### config.mk
export PLATFORM = asap7
export DESIGN_NAME = tdm_demux
export DESIGN_NICKNAME = d
export VERILOG_FILES = /design/src/rtl/tdm_pkg.sv /design/src/rtl/tdm_slot_deser.sv /design/src/rtl/tdm_demux.sv
export SDC_FILE = /design/constraint.sdc
export NUM_CORES = 1
export LEC_CHECK = 0
export ABC_AREA = 1
export BUFFER_PORTS_ARGS = -buffer_cell BUFx2_ASAP7_75t_R
export CAP_MARGIN = 20
export CORE_MARGIN = 1
export CORE_UTILIZATION = 55
export CORNER = BC
export DETAILED_ROUTE_END_ITERATION = 8
export GPL_TIMING_DRIVEN = 0
export PLACE_DENSITY_LB_ADDON = 0.25
export SETUP_SLACK_MARGIN = 10.0
export SLEW_MARGIN = 10
export SYNTH_ARGS = -nofsm -noshare
export SYNTH_HDL_FRONTEND = slang
export SYNTH_SLANG_ARGS = --single-unit
### constraint.sdc
# times in ps, capacitances in fF
create_clock -name clk -period 230 [get_ports clk]
set_input_delay 23 -clock clk [delete_from_list [all_inputs] [get_ports clk]]
set_output_delay 23 -clock clk [all_outputs]
set_load 1 [all_outputs]
### src/rtl/tdm_pkg.sv
// tdm_pkg: shared types, defaults and helpers for the TDM serial link
package tdm_pkg;

    typedef enum logic {HUNT, RUN} state_t;

    localparam int DEF_N_CH   = 4;
    localparam int DEF_SLOT_W = 8;
    localparam int FRAME_BITS = DEF_N_CH * DEF_SLOT_W;

    function automatic int clog2(input int v);
        int r;
        r = 0;
        for (int i = 0; i < 32; i++)
            if ((1 << i) < v) r = i + 1;
        return r;
    endfunction

endpackage

### src/rtl/tdm_slot_deser.sv
// tdm_slot_deser: MSB-first slot shift register with wrapping bit counter
module tdm_slot_deser
    import tdm_pkg::*;
#(
    parameter int SLOT_W = DEF_SLOT_W
) (
    input  logic                       clk,
    input  logic                       rst_n,
    input  logic                       en,
    input  logic                       din,
    input  logic                       clear,
    output logic [SLOT_W-1:0]          word,
    output logic                       word_done,
    output logic [clog2(SLOT_W)-1:0]   bit_cnt
);

    localparam int BW = clog2(SLOT_W);

    logic [SLOT_W-2:0] shreg;

    assign word      = {shreg, din};
    assign word_done = en && !clear && bit_cnt == BW'(SLOT_W - 1);

    // shift one bit per enabled sample; clear restarts with this sample as bit 0
    always_ff @(posedge clk) begin
        if (!rst_n) begin
            shreg   <= '0;
            bit_cnt <= '0;
        end else if (en) begin
            shreg   <= clear ? (SLOT_W-1)'(din) : word[SLOT_W-2:0];
            bit_cnt <= clear ? BW'(1) : word_done ? '0 : bit_cnt + 1'b1;
        end
    end

endmodule

### src/rtl/tdm_demux.sv
// tdm_demux: frame-aligned TDM deserialiser with double-buffered channel words
module tdm_demux
    import tdm_pkg::*;
#(
    parameter int N_CH   = DEF_N_CH,
    parameter int SLOT_W = DEF_SLOT_W
) (
    input  logic                     clk,
    input  logic                     rst_n,
    input  logic                     en,
    input  logic                     din,
    input  logic                     fsync,
    output logic [N_CH*SLOT_W-1:0]   ch_data,
    output logic                     frame_valid,
    output logic                     sync_err,
    output logic                     locked
);

    localparam int BW = clog2(SLOT_W);
    localparam int SW = clog2(N_CH);

    state_t                  state, state_n;
    logic                    shift, clear, err, at_start, last;
    logic [SLOT_W-1:0]       word;
    logic                    word_done;
    logic [BW-1:0]           bit_cnt;
    logic [SW-1:0]           slot_cnt;
    logic [SLOT_W-1:0]       staging [N_CH];
    logic [N_CH*SLOT_W-1:0]  frame_next;

    tdm_slot_deser #(.SLOT_W(SLOT_W)) u_deser (
        .clk       (clk),
        .rst_n     (rst_n),
        .en        (shift),
        .din       (din),
        .clear     (clear),
        .word      (word),
        .word_done (word_done),
        .bit_cnt   (bit_cnt)
    );

    assign at_start = bit_cnt == '0 && slot_cnt == '0;
    assign last     = word_done && slot_cnt == SW'(N_CH - 1);
    assign locked   = state == RUN;

    // state register
    always_ff @(posedge clk) begin
        if (!rst_n) state <= HUNT;
        else        state <= state_n;
    end

    // alignment decisions: acquire, verify frame start, resync on early fsync
    always_comb begin
        state_n = state;
        shift   = 1'b0;
        clear   = 1'b0;
        err     = 1'b0;
        if (en) begin
            if (state == HUNT) begin
                shift   = fsync;
                clear   = fsync;
                state_n = fsync ? RUN : HUNT;
            end else if (at_start && !fsync) begin
                err     = 1'b1;
                state_n = HUNT;
            end else begin
                shift = 1'b1;
                clear = fsync && !at_start;
                err   = fsync && !at_start;
            end
        end
    end

    // full frame image: staged slots plus the word completing this edge
    always_comb begin
        frame_next = '0;
        for (int k = 0; k < N_CH; k++)
            frame_next[k*SLOT_W +: SLOT_W] = (k == N_CH - 1) ? word : staging[k];
    end

    // slot counter, staging buffer, output register and status pulses
    always_ff @(posedge clk) begin
        if (!rst_n) begin
            slot_cnt    <= '0;
            ch_data     <= '0;
            frame_valid <= 1'b0;
            sync_err    <= 1'b0;
            for (int k = 0; k < N_CH; k++) staging[k] <= '0;
        end else begin
            frame_valid <= last;
            sync_err    <= err;
            if (clear) begin
                slot_cnt <= '0;
            end else if (word_done) begin
                staging[slot_cnt] <= word;
                slot_cnt          <= last ? '0 : slot_cnt + 1'b1;
            end
            if (last) ch_data <= frame_next;
        end
    end

endmodule
### asap7_excerpts/config.mk
# Excerpt of asap7/config.mk
# The design's config.mk overrides what is set with ?=.
export DONT_USE_CELLS          = *x1p*_ASAP7* *xp*_ASAP7*
export DONT_USE_CELLS          += SDF* ICG*
export IO_PLACER_H             ?= M4
export IO_PLACER_V             ?= M5
export MIN_ROUTING_LAYER       ?= M2
export MIN_CLK_ROUTING_LAYER   ?= M4
export MAX_ROUTING_LAYER       ?= M7
### asap7_excerpts/tech.lef
# Excerpt of asap7/lef/asap7_tech_1x_201209.lef
LAYER M2
  TYPE ROUTING ;
  DIRECTION HORIZONTAL ;
  WIDTH 0.018 ;
  PITCH 0.045 0.036 ;
END M2
LAYER M3
  TYPE ROUTING ;
  DIRECTION VERTICAL ;
  PITCH 0.036 ;
  WIDTH 0.018 ;
END M3
LAYER M4
  TYPE ROUTING ;
  DIRECTION HORIZONTAL ;
  PITCH 0.048 ;
  WIDTH 0.024 ;
END M4
LAYER M5
  TYPE ROUTING ;
  DIRECTION VERTICAL ;
  PITCH 0.048 ;
  WIDTH 0.024 ;
END M5
LAYER M6
  TYPE ROUTING ;
  DIRECTION HORIZONTAL ;
  PITCH 0.064 ;
  WIDTH 0.032 ;
END M6
LAYER M7
  TYPE ROUTING ;
  DIRECTION VERTICAL ;
  PITCH 0.064 ;
  WIDTH 0.032 ;
  TYPE ROUTING ;
  DIRECTION VERTICAL ;
END M7
# Excerpt of asap7/lef/asap7sc7p5t_28_R_1x_220121a.lef
SITE asap7sc7p5t
  CLASS CORE ;
  SIZE 0.054 BY 0.270 ;
END asap7sc7p5t
### asap7_excerpts/setRC.tcl
# Excerpt of asap7/setRC.tcl
# Resistance in kohm and capacitance in fF, per um of wire. Final timing uses extracted values instead.
set_layer_rc -layer M2 -resistance 4.62311E-02 -capacitance 1.84542E-01
set_layer_rc -layer M3 -resistance 3.63251E-02 -capacitance 1.53955E-01
set_layer_rc -layer M4 -resistance 2.03083E-02 -capacitance 1.89434E-01
set_layer_rc -layer M5 -resistance 1.93005E-02 -capacitance 1.71593E-01
set_layer_rc -layer M6 -resistance 1.18619E-02 -capacitance 1.76146E-01
set_layer_rc -layer M7 -resistance 1.25311E-02 -capacitance 1.47030E-01
set_wire_rc -signal -resistance 3.23151E-02 -capacitance 1.73323E-01
set_wire_rc -clock -resistance 5.13971E-02 -capacitance 1.44549E-01
### asap7_excerpts/cells.lib
/* Excerpt of the cell library that the flow read, with its values unchanged. It holds, for a
   selection of cell families, the type with the most instances after synthesis of the first run.
   Some cells of the worst setup path after synthesis of the first run are included. Some of that
   path's arcs have their delay table, in full. Further tables are examples, with their first few
   index points only. Units and nominal conditions, the same in each file, are given once.
   Everything else is left out. */
/* asap7/lib/NLDM/asap7sc7p5t_INVBUF_RVT_FF_nldm_220122.lib.gz */
library (asap7sc7p5t_INVBUF_RVT_FF_nldm_211120) {
  delay_model : table_lookup;
  capacitive_load_unit (1,ff);
  leakage_power_unit : "1pW";
  time_unit : "1ps";
  voltage_unit : "1V";
  input_threshold_pct_fall : 50;
  input_threshold_pct_rise : 50;
  nom_temperature : 0;
  nom_voltage : 0.77;
  output_threshold_pct_fall : 50;
  output_threshold_pct_rise : 50;
  slew_lower_threshold_pct_fall : 10;
  slew_lower_threshold_pct_rise : 10;
  slew_upper_threshold_pct_fall : 90;
  slew_upper_threshold_pct_rise : 90;
  operating_conditions (PVT_0P77V_0C) {
    process : 1;
    temperature : 0;
    voltage : 0.77;
  }
  lu_table_template (delay_template_7x7_x1) {
    variable_1 : input_net_transition;
    variable_2 : total_output_net_capacitance;
  }
  cell (INVx1_ASAP7_75t_R) {
    area : 0.04374;
    leakage_power () {
      value : 32.6162;
    }
    pin (Y) {
      direction : output;
      function : "!A";
      max_capacitance : 46.08;
    }
    pin (A) {
      direction : input;
      capacitance : 0.683716;
      rise_capacitance : 0.683678;
      fall_capacitance : 0.683716;
    }
  }
  cell (INVx4_ASAP7_75t_R) {
    area : 0.08748;
    pin (Y) {
      direction : output;
      function : "!A";
      max_capacitance : 184.32;
      timing () {
        related_pin : "A";
        timing_sense : negative_unate;
        timing_type : combinational;
        cell_fall (delay_template_7x7_x1) {
          index_1 ("5, 10, 20, 40, 80, 160, 320");
          index_2 ("2.88, 5.76, 11.52, 23.04, 46.08, 92.16, 184.32");
          values ( \
            "4.56909, 6.31053, 9.6692, 16.4272, 29.8841, 56.7932, 110.66", \
            "5.67323, 7.83062, 11.2904, 18.0819, 31.5197, 58.4424, 112.362", \
            "7.1301, 9.94438, 14.2799, 21.2275, 34.5798, 61.6014, 115.509", \
            "8.92144, 12.7233, 18.5092, 27.2137, 41.056, 68.0348, 121.801", \
            "11.0377, 16.0549, 23.7121, 35.4565, 53.0595, 80.7491, 134.192", \
            "13.2269, 19.9638, 30.1492, 45.7458, 69.2429, 104.854, 160.627", \
            "14.8096, 23.8453, 37.647, 58.6585, 90.0325, 136.844, 208.009" \
          );
        }
      }
    }
    pin (A) {
      direction : input;
      capacitance : 2.5933;
      rise_capacitance : 2.5933;
      fall_capacitance : 2.58961;
    }
  }
}
/* asap7/lib/NLDM/asap7sc7p5t_OA_RVT_FF_nldm_211120.lib.gz */
library (asap7sc7p5t_OA_RVT_FF_nldm_211120) {
  lu_table_template (delay_template_7x7_x1) {
    variable_1 : input_net_transition;
    variable_2 : total_output_net_capacitance;
  }
  cell (OAI21x1_ASAP7_75t_R) {
    area : 0.11664;
    pin (Y) {
      direction : output;
      function : "(!A1 * !A2) + (!B)";
      max_capacitance : 46.08;
      timing () {
        related_pin : "A2";
        timing_sense : negative_unate;
        timing_type : combinational;
        cell_fall (delay_template_7x7_x1) {
          index_1 ("5, 10, 20, 40, 80, 160, 320");
          index_2 ("0.72, 1.44, 2.88, 5.76, 11.52, 23.04, 46.08");
          values ( \
            "6.1407, 7.62529, 10.5357, 16.291, 27.7669, 50.6991, 96.5487", \
            "7.03989, 8.62288, 11.5487, 17.3292, 28.7951, 51.7664, 97.5718", \
            "8.36556, 10.1542, 13.3661, 19.3591, 30.8321, 53.7934, 99.5353", \
            "10.1684, 12.3779, 16.1787, 22.8269, 34.9538, 57.8568, 103.512", \
            "12.2802, 15.118, 19.957, 28.0669, 41.8763, 65.9036, 111.606", \
            "14.4928, 18.3007, 24.6923, 35.2034, 52.0272, 79.6169, 127.832", \
            "16.2646, 21.3055, 29.7408, 43.5864, 65.4117, 99.0525, 155.253" \
          );
        }
      }
    }
    pin (A1) {
      direction : input;
      capacitance : 1.23921;
      rise_capacitance : 1.23921;
      fall_capacitance : 1.22492;
    }
    pin (A2) {
      direction : input;
      capacitance : 1.07892;
      rise_capacitance : 1.07761;
      fall_capacitance : 1.07892;
    }
    pin (B) {
      direction : input;
      capacitance : 1.37889;
      rise_capacitance : 1.37827;
      fall_capacitance : 1.37889;
    }
  }
}
/* asap7/lib/NLDM/asap7sc7p5t_SIMPLE_RVT_FF_nldm_211120.lib.gz */
library (asap7sc7p5t_SIMPLE_RVT_FF_nldm_250407) {
  lu_table_template (delay_template_7x7) {
    variable_1 : input_net_transition;
    variable_2 : total_output_net_capacitance;
  }
  power_lut_template (power_template_7x7) {
    variable_1 : input_transition_time;
    variable_2 : total_output_net_capacitance;
  }
  cell (NAND2x1_ASAP7_75t_R) {
    area : 0.08748;
    cell_leakage_power : 73.0228;
    leakage_power () {
      value : 73.0228;
    }
    pin (Y) {
      direction : output;
      function : "(!A) + (!B)";
      max_capacitance : 46.08;
      internal_power () {
        related_pin : "B";
        rise_power (power_template_7x7) {
          index_1 ("5, 10");
          index_2 ("0.72, 1.44");
          values ( \
            "0.258992, 0.283162", \
            "0.236216, 0.257186" \
          );
        }
      }
    }
    pin (A) {
      direction : input;
      capacitance : 1.07898;
      rise_capacitance : 1.07898;
      fall_capacitance : 1.04531;
    }
    pin (B) {
      direction : input;
      capacitance : 1.08055;
      rise_capacitance : 1.07894;
      fall_capacitance : 1.08055;
    }
  }
  cell (NOR2x1_ASAP7_75t_R) {
    area : 0.08748;
    cell_leakage_power : 45.8729;
    leakage_power () {
      value : 45.8729;
    }
    pin (Y) {
      direction : output;
      function : "(!A * !B)";
      max_capacitance : 46.08;
    }
    pin (A) {
      direction : input;
      capacitance : 1.08944;
      rise_capacitance : 1.05275;
      fall_capacitance : 1.08944;
    }
    pin (B) {
      direction : input;
      capacitance : 1.10419;
      rise_capacitance : 1.10419;
      fall_capacitance : 1.10223;
    }
  }
  cell (NOR2x2_ASAP7_75t_R) {
    area : 0.1458;
    pin (Y) {
      direction : output;
      function : "(!A * !B)";
      max_capacitance : 92.16;
      timing () {
        related_pin : "A";
        timing_sense : negative_unate;
        timing_type : combinational;
        cell_fall (delay_template_7x7) {
          index_1 ("5, 10, 20, 40, 80, 160, 320");
          index_2 ("1.44, 2.88, 5.76, 11.52, 23.04, 46.08, 92.16");
          values ( \
            "6.93264, 8.73211, 12.1946, 18.9811, 32.4361, 59.2911, 112.931", \
            "8.44666, 10.2645, 13.7471, 20.5541, 34.041, 60.8854, 114.546", \
            "10.7156, 13.02, 16.8879, 23.7455, 37.2477, 64.1424, 117.774", \
            "13.7775, 16.8085, 21.8272, 29.9906, 43.7167, 70.5953, 124.258", \
            "17.9366, 21.8517, 28.4557, 39.1611, 55.9979, 83.5882, 137.283", \
            "23.6692, 28.6913, 37.2894, 51.4539, 73.5418, 107.884, 163.325", \
            "31.7071, 38.2692, 49.5177, 67.7089, 96.9505, 142.348, 211.687" \
          );
        }
      }
    }
    pin (A) {
      direction : input;
      capacitance : 2.10831;
      rise_capacitance : 2.03878;
      fall_capacitance : 2.10831;
    }
    pin (B) {
      direction : input;
      capacitance : 2.22658;
      rise_capacitance : 2.22658;
      fall_capacitance : 2.22236;
    }
  }
}
/* asap7/lib/NLDM/asap7sc7p5t_SEQ_RVT_FF_nldm_220123.lib */
library (asap7sc7p5t_SEQ_RVT_FF_nldm_220123) {
  power_lut_template (passive_power_template_7x1) {
    variable_1 : input_transition_time;
  }
  cell (DFFHQNx1_ASAP7_75t_R) {
    area : 0.2916;
    leakage_power () {
      value : 150.698;
    }
    pin (QN) {
      direction : output;
      function : "IQN";
      max_capacitance : 46.08;
    }
    pin (CLK) {
      direction : input;
      capacitance : 0.52201;
      rise_capacitance : 0.517449;
      fall_capacitance : 0.52201;
      internal_power () {
        when : "(!D * !QN)";
        fall_power (passive_power_template_7x1) {
          index_1 ("5, 10, 20");
          values ( \
            "0.729938, 0.724046, 0.718802" \
          );
        }
      }
    }
    pin (D) {
      direction : input;
      capacitance : 0.62135;
      rise_capacitance : 0.62135;
      fall_capacitance : 0.619256;
    }
    ff (IQN,IQNN) {
      clocked_on : "CLK";
      next_state : "!D";
    }
  }
}
* Yosys cells after proc, flatten, opt, wreduce, memory -nomap -nowiden
Memory sizes are Yosys's and may differ from the RTL's. A register that Yosys moved wholly into a read port is not among the register bits.
Cells that the tools add are included.
** Storage, ports and cells
- RAM bits :: 32
- Word-level logic and storage cells :: 51
- Output and inout bits :: 35
- Memories kept :: 1
- Input port bits :: 5
- Register bits after elaboration :: 106
** Operators by class
- Reductions and logical operators :: 17
- Multiplexer cells :: 21
- Bitwise operators :: 1
- Equal/unequal tests :: 2
- Add/sub/neg operators :: 2
** Memory list
- staging :: depth 4, width 8, read ports 3, clocked after Yosys merged registers in 3, wr ports 4, RTL line tdm_demux.sv:28 : logic [SLOT_W-1:0] staging [N_CH];
** Operators with widths (count)
- two-way mux 32 bit :: 3
- adder 32 x 1 -> 32 bit, second input constant :: 2
- logical NOT 32 bit :: 2
- equality test 32 x 2 -> 1 bit, second input constant :: 1
- equality test 32 x 3 -> 1 bit, second input constant :: 1
- two-way mux 1 bit :: 15
- two-way mux 8 bit :: 1
- OR reduction 8 bit :: 1
- two-way mux 7 bit :: 1
- logical AND 1 bit :: 6
- logical NOT 1 bit :: 6
- AND reduction 3 bit :: 1
- two-way mux 2 bit :: 1
- OR reduction 2 bit :: 1
- NOT 1 bit :: 1

* Longest topological paths before layout
Gate-level depths: netlist of the first run.
- Depth after elaboration :: 16
- Depth in mapped cells :: 14
- Depth with buffers taken out :: 12

* Hierarchy
From an unflattened synthesis of the first run, not the netlist that was laid out.
** Second synthesis, totals
- Cells, all modules :: 848
- Area, all modules :: 103.489 um2
** By module, submodules not included
- tdm_demux :: area each 65.945 um2, cells each 525, sequential area each 26.536 um2, instances 1
- tdm_slot_deser :: area each 37.544 um2, cells each 323, sequential area each 11.372 um2, instances 1

* Worst setup path before layout of the first run
No wires, ideal clock.
- Path kind :: register to register
- Start :: reg u_deser.bit_cnt[20]
- End :: reg slot_cnt[22]
- Data arrival time :: 249.3 ps
- Data required time :: 214.9 ps
- Buffers on the path :: 1
- Clock period less this slack :: 264.3 ps
- Path slack :: -34.3 ps
- Setup time :: 15.1 ps
- Cell stages (with the launch flop) :: 14
- Path through :: DFFHQNx1 NAND2x2 NOR2x1 NAND2x2 NOR2x2 NAND2x2 OAI21x1 NAND2x2 INVx4 NOR2x2 INVx2 BUFx3 NOR2x1 OA21x2
** Between the ends
- Longest elaborated chain between the ends :: 12
- Elaborated cells on any way between the ends :: 18
- Classes of those cells :: eq/ne: 1; mux: 7; reduce/logical: 10
** Ends and longest elaborated chain
- from (decl) :: RTL line tdm_slot_deser.sv:14 : output logic [clog2(SLOT_W)-1:0] bit_cnt
- from (signal assigned) :: RTL line tdm_slot_deser.sv:31 : bit_cnt <= clear ? BW'(1) : word_done ? '0 : bit_cnt + 1'b1;
- logical NOT 32 bit :: RTL line tdm_demux.sv:42 : assign at_start = bit_cnt == '0 && slot_cnt == '0;
- logical AND 1 bit :: RTL line tdm_demux.sv:42
- logical NOT 1 bit :: RTL line tdm_demux.sv:68 : clear = fsync && !at_start;
- logical AND 1 bit :: RTL line tdm_demux.sv:68
- two-way mux 1 bit :: RTL line tdm_demux.sv:63 : end else if (at_start && !fsync) begin
- two-way mux 1 bit :: RTL line tdm_demux.sv:59 : if (state == HUNT) begin
- two-way mux 1 bit :: RTL line tdm_demux.sv:58 : if (en) begin
- logical NOT 1 bit :: RTL line tdm_slot_deser.sv:22 : assign word_done = en && !clear && bit_cnt == BW'(SLOT_W - 1);
- logical AND 1 bit (2 in series) :: RTL line tdm_slot_deser.sv:22
- logical AND 1 bit :: RTL line tdm_demux.sv:43 : assign last = word_done && slot_cnt == SW'(N_CH - 1);
- two-way mux 32 bit :: RTL line tdm_demux.sv:96 : slot_cnt <= last ? '0 : slot_cnt + 1'b1;
- to (signal assigned) :: RTL line tdm_demux.sv:96
- to (decl) :: RTL line tdm_demux.sv:27 : logic [SW-1:0] slot_cnt;
Parallel ways exist; a longest one is shown, timed or not.
A chain may end at the register's enable or synchronous reset.

* Final worst setup path of the first run
- Start :: reg slot_cnt[28]
- End :: reg slot_cnt[7]
** Between the ends
- Longest elaborated chain between the ends :: 12
- Elaborated cells on any way between the ends :: 18
- Classes of those cells :: eq/ne: 1; mux: 7; reduce/logical: 10
** Ends and longest elaborated chain (RTL line)
- logical NOT 32 bit :: tdm_demux.sv:42
- logical AND 1 bit :: tdm_demux.sv:42
- logical NOT 1 bit :: tdm_demux.sv:68
- logical AND 1 bit :: tdm_demux.sv:68
- two-way mux 1 bit :: tdm_demux.sv:63
- two-way mux 1 bit :: tdm_demux.sv:59
- two-way mux 1 bit :: tdm_demux.sv:58
- logical NOT 1 bit :: tdm_slot_deser.sv:22
- logical AND 1 bit (2 in series) :: tdm_slot_deser.sv:22
- logical AND 1 bit :: tdm_demux.sv:43
- two-way mux 32 bit :: tdm_demux.sv:96
Parallel ways exist; a longest one is shown, timed or not.

* Use of the excerpt's cells after synthesis of the first run
** Instances and area
- INVx1 :: count 137, area 5.992 um2
- DFFHQNx1 :: count 130, area 37.908 um2
- NAND2x1 :: count 115, area 10.060 um2
- NOR2x1 :: count 99, area 8.661 um2
- OAI21x1 :: count 75, area 8.748 um2
- NOR2x2 :: count 4, area 0.583 um2
- INVx4 :: count 1, area 0.087 um2
- types not in the excerpt (25) :: count 330, area 36.071 um2
- all cells :: count 891, area 108.111 um2

* Worst setup path after synthesis of the first run, arc by arc
No wires, ideal clock.
** Start of the path
- Path kind :: register to register
- Launch clock arrival :: 0.0 ps
** Arcs
- DFFHQNx1 :: pins CLK->QN, transitions rise->fall, input slew 0.0 ps, fanout 5, output load 5.66 fF, arc delay 48.6 ps
- NAND2x2 :: pins A->Y, transitions fall->rise, input slew 37.7 ps, fanout 2, output load 2.16 fF, arc delay 17.4 ps
- NOR2x1 :: pins A->Y, transitions rise->fall, input slew 18.7 ps, fanout 2, output load 3.27 fF, arc delay 17.4 ps
- NAND2x2 :: pins B->Y, transitions fall->rise, input slew 22.2 ps, fanout 1, output load 2.04 fF, arc delay 11.7 ps
- NOR2x2 :: pins A->Y, transitions rise->fall, input slew 13.0 ps, fanout 2, output load 3.27 fF, arc delay 11.6 ps
- NAND2x2 :: pins B->Y, transitions fall->rise, input slew 13.7 ps, fanout 3, output load 3.26 fF, arc delay 11.7 ps
- OAI21x1 :: pins A2->Y, transitions rise->fall, input slew 17.2 ps, fanout 6, output load 7.67 fF, arc delay 22.6 ps
- NAND2x2 :: pins B->Y, transitions fall->rise, input slew 38.7 ps, fanout 4, output load 4.81 fF, arc delay 20.7 ps
- INVx4 :: pins A->Y, transitions rise->fall, input slew 26.9 ps, fanout 10, output load 9.54 fF, arc delay 14.1 ps
- NOR2x2 :: pins A->Y, transitions fall->rise, input slew 17.8 ps, fanout 7, output load 7.31 fF, arc delay 17.7 ps
- INVx2 :: pins A->Y, transitions rise->fall, input slew 26.7 ps, fanout 2, output load 1.80 fF, arc delay 8.4 ps
- BUFx3 :: pins A->Y, transitions fall->fall, input slew 10.2 ps, fanout 10, output load 10.85 fF, arc delay 22.4 ps
- NOR2x1 :: pins B->Y, transitions fall->rise, input slew 20.9 ps, fanout 1, output load 0.61 fF, arc delay 8.8 ps
- OA21x2 :: pins A1->Y, transitions rise->rise, input slew 11.5 ps, fanout 1, output load 0.62 fF, arc delay 16.2 ps
** End of the path
- Data arrival time :: 249.3 ps
- Data required time :: 214.9 ps
- Path slack :: -34.3 ps

==> metrics.md, run 1 <==
| Metric | Value |
|---|---|
| Status | `complete, but fails checks` |
| Failing checks | `setup timing` |
| H-tree levels | `4` |
| CTS Sinks | `between 100 and 150` |
| Crit end category | `flip-flop` |
| Post-route DRC | `0` |
| Peak Freq | `between 3 and 4 GHz` |
| Synthesis-to-layout area growth | `33.5%` |
| Syn. warnings | `2` |
| Post-synthesis xor/xnor area fraction | `0.0386` |
| CTS tree | `built` |
| Yosys cell types | `32` |
| Crit start category | `flip-flop` |
| Adder-Cell Fraction of Synth Area | `0` |
| RSZ-0062 raised after global routing | `yes` |
| Required @ worst endpoint | `283 ps` |
| Worst EP arrival | `307 ps` |
| LEAKAGE | `111 nW` |
| Reg clk slew, reported paths | `13 ps` |
| Drt pass-1 iters | `4` |
| Top layer in use | `M5` |
| Yosys top cell by area | `DFFHQNx1` |
| Slew headroom | `0.794` |
| Filler Cell Count | `814` |
| Max-slew violation count | `0` |
| Hold Crit Class | `in2reg` |
| Hold Vio Cnt, Final | `0` |
| Via/cell ratio | `between 6 and 7` |
| Mapped Nets | `896` |
| Row count | `between 50 and 60` |
| Final period util | `1.10` |
| Synthesized area | `108 sq um` |
| Yosys top cell area share | `0.351` |
| Grt total ovfl | `0` |
| First-pass GRT wire length | `roughly 3.7 mm` |
| Final core occ | `0.749` |
| Clock insertion delay at the later pin of the skew report | `63 ps` |
| WS Path Type | `reg2reg` |
| Number of top-level pins | `40` |
| Ant diodes | `0` |
| Wl on M2 | `856 microns` |
| Bufs on Longest Clock Path | `2` |
| Max-Cap Viols | `0` |
| Detailed placer's ending HPWL | `1.39 mm` |
| Final setup vio count | `approximately 120` |
| WL M4 | `151 microns` |
| Die Wd | `16.0 microns` |
| Share of layout cells above drive strength 1 | `0.413` |
| Initial Util | `0.561` |
| Period minus WS final | `around 250 ps` |
| Full die area | `257 sq um` |
| Gr usage total | `0.110` |
| Max rail drop VDD | `0.00627 V` |
| Dpl ws | `-62.3 ps` |
| DRT antenna net count | `0` |
| Layout Cells excl Fill | `about 1200` |
| Wire length on M3 | `~1.3 mm` |
| Max FO, Critical Path | `5` |
| Register area | `38.1 sq um` |
| Power density cells | `approximately 14000 mW/mm^2` |
| Num CTS Buffers | `17` |
| Post-synthesis sequential area ratio | `0.351` |
| Nets@finish | `roughly 1100` |
| Worst-Margin Slew | `approximately 66 ps` |
| Complex-gate fraction of the synthesized area | `0.207` |
| Worst Reg-to-Reg Cells | `13` |
| Final GP Congestion | `between 0.5 and 0.6` |
| Clk root buf | `BUFx4` |
| DR WL/cell | `1.94 microns` |
| Vias in the first global route | `7452` |
| Worst setup margin | `-24.0 ps` |
| Placed insts | `1031` |
| Gate Count Post-Synth | `~890` |
| DR iter-0 viols | `133` |
| Final wirelength | `~2.3 mm` |
| Synth Register Bits | `130` |
| Via count of the routed design | `8098` |
| Die Y | `around 16 microns` |
| Hold path cells | `5` |
| Syn_area_per_cell | `0.121 sq um` |
| Input/output buffers | `38` |
| Simple-gate share of the synthesized area | `0.315` |
| Multi-input gate area | `66.8 sq um` |
| Core Region | `about 190 sq um` |
| Clock Skews | `4.68 ps` |
| Main combinational cell family by area after synthesis | `simple AND/OR/NAND/NOR gates` |
| Largest net degree at the start of global routing | `17` |
| Synth top area cells | `DFFHQNx1 (35%), NAND2x1 (9.3%), OAI21x1 (8.1%)` |
[cell type report]
cell class	count	area share
multi-input combinational	585	0.463
sequential	130	0.264
timing repair buffer	181	0.127
inverter	139	0.0442
buffer	36	0.0366
clock buffer	22	0.0334
tap	102	0.0206
clock inverter	9	0.0111
[synth_stat cells (all sizes together)]
cell type and number:
AND3 53, OR4 9, OA211 4, AOI21 73, OAI21 75, OR2 1, NOR3 6, OR3 2
NAND3 12, AND5 2, OR5 1, NOR2 103, OA21 27, BUF 38, NAND2 126, INV 139
DFFHQN 130, AO32 2, AO21 14, AND2 39, XOR2 25, AOI221 2, AND4 7, XNOR2 1
[power by group]
part | internal, mW | leakage [nW] | switching [mW]
logic | 0.0711 | 83.9 | 0.0934
registers | 0.858 | 22.1 | 0.00353
clock network | 0.627 | 5.45 | 0.409
total | 1.56 | 111 | 0.506
[sequential cells by signal, indices dropped and copies added (netlist names)]
| signal | cells |
|---|---|
| u_deser.shreg | 7 |
| frame_valid | 1 |
| slot_cnt | 32 |
| u_deser.bit_cnt | 32 |
| ch_data | 32 |
| staging | 24 |
| sync_err | 1 |
| locked | 1 |
[final timing paths]
path	slack (ps)	start	endpoint
max	-24	slot_cnt[28]	slot_cnt[7]
min	3	din	ch_data[24]
min reg2reg	36	ch_data[0]	ch_data[0]
max reg2reg	-24	slot_cnt[28]	slot_cnt[7]
[worst max-delay path: stages (launching register included)]
cell and delay [ps]:
DFFHQNx1 41, NAND2x1 16, NOR2x1 13, NAND2x1 13, NOR2x1 17, NAND2x2 15, OAI21x1 17, NAND2x2 16
INVx4 11, NOR2x2 16, BUFx6f 19, BUFx6f 14, AND2x4 13, OA21x2 14
[cells in the final DEF (no fill, tap or decap), types with 4 or more instances in the layout]
| cell | Yosys | routed |
|---|---|---|
| AND2x2 | 39 | 17 |
| AND2x4 | 0 | 22 |
| AND3x1 | 53 | 49 |
| AND3x4 | 0 | 4 |
| AND4x1 | 7 | 7 |
| AO21x1 | 14 | 14 |
| AOI21x1 | 73 | 73 |
| BUFx10 | 0 | 16 |
| BUFx12f | 1 | 16 |
| BUFx2 | 21 | 55 |
| BUFx3 | 10 | 99 |
| BUFx6f | 4 | 43 |
| DFFHQNx1 | 130 | 115 |
| DFFHQNx2 | 0 | 15 |
| INVx1 | 137 | 131 |
| NAND2x1 | 115 | 70 |
| NAND2x2 | 11 | 56 |
| NAND3x1 | 12 | 8 |
| NAND3x2 | 0 | 4 |
| NOR2x1 | 99 | 83 |
| NOR2x2 | 4 | 21 |
| NOR3x1 | 6 | 4 |
| OA211x2 | 4 | 4 |
| OA21x2 | 27 | 27 |
| OAI21x1 | 75 | 75 |
| OR4x1 | 9 | 9 |
| XOR2x2 | 25 | 25 |
[per-stage QoR]
step                      TNS, ps  hold WS [ps]  instance area [sq um]  power, mW
after global placement      -5214          36.0                    115      0.991
after floorplan             -2129          26.0                    109      0.976
after global routing        -2644         0.628                    144       2.10
after CTS                    -903          2.27                    139       2.06
final                       -1740          3.07                    144       2.06
after detailed placement    -5526          36.3                    115      0.992
[routing by layer]
metal | GRT usage | vias up
M1 | - | 3223
M5 | 0.0239 | 0
M3 | 0.238 | 330
M6 | 0 | 0
M2 | 0.244 | 4503
M4 | 0.0216 | 42
M7 | 0 | -
[cells by family after synthesis]
logic type,Yosys count
xor gates and xnor gates,26
buffers and inverters,177
DFF,130
and+or+nand+nor,361
AOI/OAI and AO/OA,197
[what timing repair did]
| action | CTS | global route |
|---|---|---|
| pin swaps | 103 | 54 |
| endpoints found under the hold margin | 9 | 0 |
| endpoints found under the setup margin | 129 | 129 |
| hold buffers | 7 | 0 |
| gates resized for setup | 154 | 61 |
| setup buffers | 101 | 23 |
| cloned | 14 | 3 |
No activity file was read; power rests on OpenSTA's default activity.
==> run 2, diff against run 1 <==
Clock period 230 ps to 240 ps, I/O delays scaled along.
==> metrics.md, run 2 (synthesis gave the netlist of run 1 again) <==
| Metric | Value |
|---|---|
| Crit-path leading delay family | `simple AND/OR/NAND/NOR gates` |
| Die Y | `16.0 microns` |
| Die Wd | `between 15 and 20 microns` |
| Final period util | `1.07` |
| Dpl ws | `-53.1 ps` |
| WS Path Type | `reg2reg` |
| Max FO, Critical Path | `8` |
| Slew headroom | `0.784` |
| Worst Reg-to-Reg Cells | `13` |
| Most frequent cells in the layout | `INVx1 (133), DFFHQNx1 (112), BUFx3 (105)` |
| Final core occ | `0.733` |
| CTS tree | `built` |
| Final wirelength | `2.31 mm` |
| Clock insertion delay at the later pin of the skew report | `64 ps` |
| Max-Cap Viols | `0` |
| Drt pass-1 iters | `4` |
| Num CTS Buffers | `17` |
| Share of layout cells above drive strength 1 | `0.394` |
| Input/output buffers | `38` |
| Hold Slack | `1.61 ps` |
| Core Region | `between 150 and 200 sq um` |
| Full die area | `between 200 and 300 sq um` |
| Hold Vio Cnt, Final | `0` |
| Slowest-stage cell, CP | `DFFHQNx1` |
| Required @ worst endpoint | `approximately 290 ps` |
| Nets@finish | `approximately 1100` |
| Final GP Congestion | `0.560` |
| Reg clk slew, reported paths | `15 ps` |
| Crit end category | `flip-flop` |
| Commonest non-fill, non-tap cell in the layout | `INVx1` |
| Crit Reg-Reg Endpoint | `staging[0][5]` |
| DR WL/cell | `1.93 microns` |
| DRT antenna net count | `0` |
| Peak Freq | `3.90 GHz` |
| Clock Skews | `4.43 ps` |
| Worst Path Buf+Inv | `3` |
| Via count of the routed design | `7891` |
| CTS Sinks | `130` |
| Biggest regs | `ch_data x32, slot_cnt x32, u_deser.bit_cnt x32` |
| Worst r2r src | `u_deser.bit_cnt[1]` |
| Crit start category | `flip-flop` |
| Largest net degree at the start of global routing | `17` |
| Period minus WS final | `256 ps` |
| DR iter-0 viols | `120` |
| Clk root buf | `BUFx4` |
| Hold Path End | `ch_data[24]` |
| Hold Crit Class | `in2reg` |
| Gr usage total | `0.105` |
| Number of top-level pins | `40` |
| Hold path start | `din` |
| Max-slew violation count | `0` |
| Bufs on Longest Clock Path | `2` |
| Failing checks | `setup timing` |
| Critical path cell sequence | `NOR2x1 -> NAND2x1 -> INVx1 -> AND3x1 -> NAND2x1 -> NOR2x1 -> NAND3x1 -> NOR2x2 -> BUFx3 -> AOI21x1 -> BUFx6f -> NAND2x1 -> OAI21x1` |
| RSZ-0062 raised after global routing | `yes` |
| Hold path cells | `5` |
| Final setup vio count | `105` |
| Row count | `51` |
| Via/cell ratio | `around 6.6` |
| Power density cells | `13800 mW/mm^2` |
| Grt total ovfl | `0` |
| Post-route DRC | `0` |
| Slowest stage delay, CP | `47 ps` |
| Vias in the first global route | `7214` |
| Detailed placer's ending HPWL | `1.39 mm` |
| Status | `complete, but fails checks` |
| Worst setup margin | `-16.4 ps` |
| H-tree levels | `4` |
| Worst EP arrival | `307 ps` |
| LEAKAGE | `approximately 100 nW` |
| Worst-Margin Slew | `69.3 ps` |
| Ant diodes | `0` |
| R2R setup slack | `-16 ps` |
| Initial Util | `0.561` |
| Max rail drop VDD | `0.00574 V` |
| First-pass GRT wire length | `3.51 mm` |
| Synthesis-to-layout area growth | `30.5%` |
| Dominant cell type by count on the critical path | `NAND2x1` |
## run 2: changes by cell type in the layout (fill, tap and decap cells not counted), sizes merged
cell     before  now
BUF         239  227
CKINVDC       3    6
INV         145  146
## run 2: layout make-up
type / count / area (sq um)
Multi-Input combinational cell: 585 / 65.5
Fill cell: 880 / 51.5
Sequential cell: 130 / 38.2
Timing Repair Buffer: 170 / 16.1
Inverter: 139 / 6.30
Buffer: 38 / 5.25
Clock buffer: 19 / 4.04
Tap cell: 102 / 2.97
Clock inverter: 13 / 2.78
## run 2: worst min-delay path, cell delays in order
cell and delay, ps:
BUFx2 10, BUFx2 12, BUFx2 15, OAI21x1 9, AOI21x1 6
## run 2: metal layers
| metal | up-vias | wire length (microns) | track usage |
|---|---|---|---|
| M2 | 4268 | 854 | 0.239 |
| M6 | 0 | 0 | 0 |
| M5 | 0 | 49 | 0.0242 |
| M7 | - | 0 | 0 |
| M1 | 3206 | - | - |
| M4 | 51 | 176 | 0.0210 |
| M3 | 366 | 1230 | 0.222 |
## run 2: power by group
group | leakage, nW | internal (mW) | switching (mW) | total, mW
registers | 22.3 | 0.821 | 0.00329 | 0.825
clock network | 5.21 | 0.529 | 0.438 | 0.967
logic | 77.2 | 0.0715 | 0.0906 | 0.162
total | 105 | 1.42 | 0.532 | 1.95
## run 2: worst max-delay path by stage
stage	slack, ps	cells after the start	endpoint	from
after floorplan	-23	12	frame_valid	u_deser.bit_cnt[19]
after global placement	-50	12	frame_valid	u_deser.bit_cnt[19]
after detailed placement	-53	12	frame_valid	u_deser.bit_cnt[19]
after CTS	-8	15	staging[0][2]	u_deser.bit_cnt[16]
after global routing	-23	13	ch_data[26]	u_deser.bit_cnt[21]
final	-16	13	staging[0][5]	u_deser.bit_cnt[1]
## run 2: timing repair
action | in CTS | in global routing
setup endpoints to repair | 129 | 129
cloned | 12 | 2
resized for setup | 123 | 44
endpoints found under the hold margin | 9 | 0
setup buffers | 92 | 22
pin swaps | 80 | 52
hold buffers | 6 | 0
## run 2: per-stage QoR
stage	power [mW]	setup TNS (ps)	cells	cell area [sq um]
after floorplan	0.935	-1089	891	109
after CTS	1.93	-305	1173	136
after global routing	1.99	-1734	1196	141
final	1.95	-1042	1196	141
after detailed placement	0.951	-4331	1031	115
after global placement	0.950	-3948	1031	115
==> run 3, diff against run 2 <==
Settings changed: HOLD_SLACK_MARGIN set to 15.0.
==> metrics.md, run 3 (synthesis gave the netlist of run 1 again) <==
| Metric | Value |
|---|---|
| Final setup vio count | `97` |
| WL M4 | `around 180 microns` |
| H-tree levels | `4` |
| Clk root buf | `BUFx4` |
| RSZ-0062 raised after global routing | `yes` |
| Via/cell ratio | `6.63` |
| Reg clk slew, reported paths | `13 ps` |
| Max-Cap Viols | `0` |
| Grt total ovfl | `0` |
| Post-route DRC | `0` |
| Critical path cell sequence | `BUFx6f -> NAND2x2 -> NOR2x1 -> NAND2x1 -> NOR2x2 -> NAND2x2 -> OAI21x1 -> NAND2x2 -> INVx4 -> NOR2x2 -> BUFx3 -> AOI21x1 -> BUFx6f -> NAND2x1 -> OAI21x1` |
| Worst setup margin | `-14.6 ps` |
| Final GP Congestion | `0.560` |
| Slew headroom | `0.781` |
| Status | `complete, but fails checks` |
| Die Wd | `16.0 microns` |
| Combinational Power Share | `0.083` |
| Clock Skews | `~4.3 ps` |
| Input/output buffers | `38` |
| Worst r2r src | `u_deser.bit_cnt[16]` |
| DRT antenna net count | `0` |
| Die Y | `16.0 microns` |
| Peak Freq | `3.93 GHz` |
| Wire length on M3 | `1.22 mm` |
| Dpl ws | `-53.1 ps` |
| Vias in the first global route | `about 7300` |
| CP Depth | `15` |
| Failing checks | `setup timing` |
| Wl on M2 | `~850 microns` |
| CP startpoint | `u_deser.bit_cnt[16]` |
| Worst setup path endpoint | `staging[0][5]` |
| P_int | `1.42 mW` |
| P_sw | `531 uW` |
| Largest net degree at the start of global routing | `17` |
| CTS Sinks | `130` |
| Crit start category | `flip-flop` |
| Clock insertion delay at the later pin of the skew report | `63 ps` |
| Crit-path leading delay family | `simple AND/OR/NAND/NOR gates` |
| Crit Reg-Reg Endpoint | `staging[0][5]` |
| CTS tree | `built` |
| Layout Cells excl Fill | `1200` |
| Number of top-level pins | `40` |
| Via count of the routed design | `7952` |
| Placed insts | `1031` |
| Filler Cell Count | `876` |
| Slowest stage delay, CP | `between 30 and 40 ps` |
| Sequential share of power | `0.422` |
| Gr usage total | `0.106` |
| Final wirelength | `2.29 mm` |
| Worst-Margin Slew | `~70 ps` |
| Full die area | `257 sq um` |
| Clock Power Share | `0.494` |
| Share of layout cells above drive strength 1 | `0.395` |
| R2R setup slack | `-15 ps` |
| Max FO, Critical Path | `8` |
| Hold Crit Class | `in2reg` |
| Max-slew violation count | `0` |
| Ant diodes | `0` |
| Register area | `38.2 sq um` |
| WS Path Type | `reg2reg` |
| Required @ worst endpoint | `around 300 ps` |
| Initial Util | `0.561` |
| Core Region | `a little under 200 sq um` |
| Period minus WS final | `255 ps` |
| Synthesis-to-layout area growth | `30.8%` |
| Hold Vio Cnt, Final | `0` |
| Net Sw Frac | `0.272` |
| Drt pass-1 iters | `4` |
| Detailed placer's ending HPWL | `1.39 mm` |
| DR WL/cell | `approximately 1.9 microns` |
| Power density cells | `approximately 14000 mW/mm^2` |
| DR iter-0 viols | `105` |
| Hold Slack | `19.4 ps` |
| Nets@finish | `roughly 1100` |
| Slowest-stage cell, CP | `DFFHQNx1` |
| Crit end category | `flip-flop` |
| Commonest non-fill, non-tap cell in the layout | `INVx1` |
| LEAKAGE | `105 nW` |
| Biggest regs | `ch_data x32, slot_cnt x32, u_deser.bit_cnt x32` |
| Worst EP arrival | `315 ps` |
| Dominant cell type by count on the critical path | `NAND2x2` |
| Row count | `51` |
| Worst Path Buf+Inv | `4` |
| Max rail drop VDD | `0.00578 V` |
| Most frequent cells in the layout | `INVx1 (133), DFFHQNx1 (112), BUFx3 (104)` |
| Num CTS Buffers | `17` |
| Final period util | `1.06` |
| Multi-input gate area | `65.5 sq um` |
| Worst Reg-to-Reg Cells | `15` |
| Bufs on Longest Clock Path | `2` |
| First-pass GRT wire length | `3.53 mm` |
-- run 3: worst min path at each step --
stage                              to  depth (start not counted)         from
after global routing         sync_err                          5           en
after floorplan           ch_data[24]                          2          din
final                        sync_err                          5           en
after CTS                    sync_err                          5           en
after global placement    ch_data[30]                          1  ch_data[30]
after detailed placement  ch_data[22]                          1  ch_data[22]
-- run 3: power by group through the flow --
stage | logic [mW] | clock network [mW] | registers [mW]
finish | 0.162 | 0.966 | 0.825
global placement | 0.0985 | 0 | 0.852
detailed placement | 0.0991 | 0 | 0.852
CTS | 0.138 | 0.965 | 0.825
floorplan | 0.0839 | 0 | 0.851
global route | 0.167 | 0.997 | 0.824
-- run 3: what timing repair did --
item / CTS / global route
pin swaps: 80 / 54
gates resized for setup: 123 / 50
setup buffers: 92 / 20
cloned: 12 / 2
hold endpoints to repair: 40 / 0
hold buffers: 12 / 0
endpoints found under the setup margin: 129 / 129
-- run 3: layout make-up --
type | count | share of cell area
plain buffers | 38 | 0.0371
clock buffers | 19 | 0.0286
clock inverters | 13 | 0.0197
inverters | 139 | 0.0448
multi-input cells | 585 | 0.463
flip-flops and latches | 130 | 0.270
well taps | 102 | 0.0210
repair buffers | 174 | 0.116
-- run 3: through the flow --
step	instance area, sq um	TNS (ps)	util	total power, mW
finish	141	-827	0.734	1.95
global route	141	-1462	0.734	1.99
CTS	137	-304	0.710	1.93
detailed placement	115	-4331	0.595	0.951
global placement	115	-3948	0.595	0.950
floorplan	109	-1089	-	0.935
-- run 3: metal layers --
metal,part of all wire,up-vias,track usage
M1,-,3215,-
M2,0.37,4328,0.241
M3,0.53,364,0.223
M4,0.079,45,0.0210
M5,0.019,0,0.0246
M6,0,0,0
M7,0,-,0
-- run 3: worst reg2reg max path, stage by stage (launching register included) --
cell	delay [ps]
DFFHQNx1	39
BUFx6f	16
NAND2x2	8
NOR2x1	12
NAND2x1	14
NOR2x2	14
NAND2x2	15
OAI21x1	16
NAND2x2	19
INVx4	11
NOR2x2	16
BUFx3	16
AOI21x1	9
BUFx6f	20
NAND2x1	19
OAI21x1	9
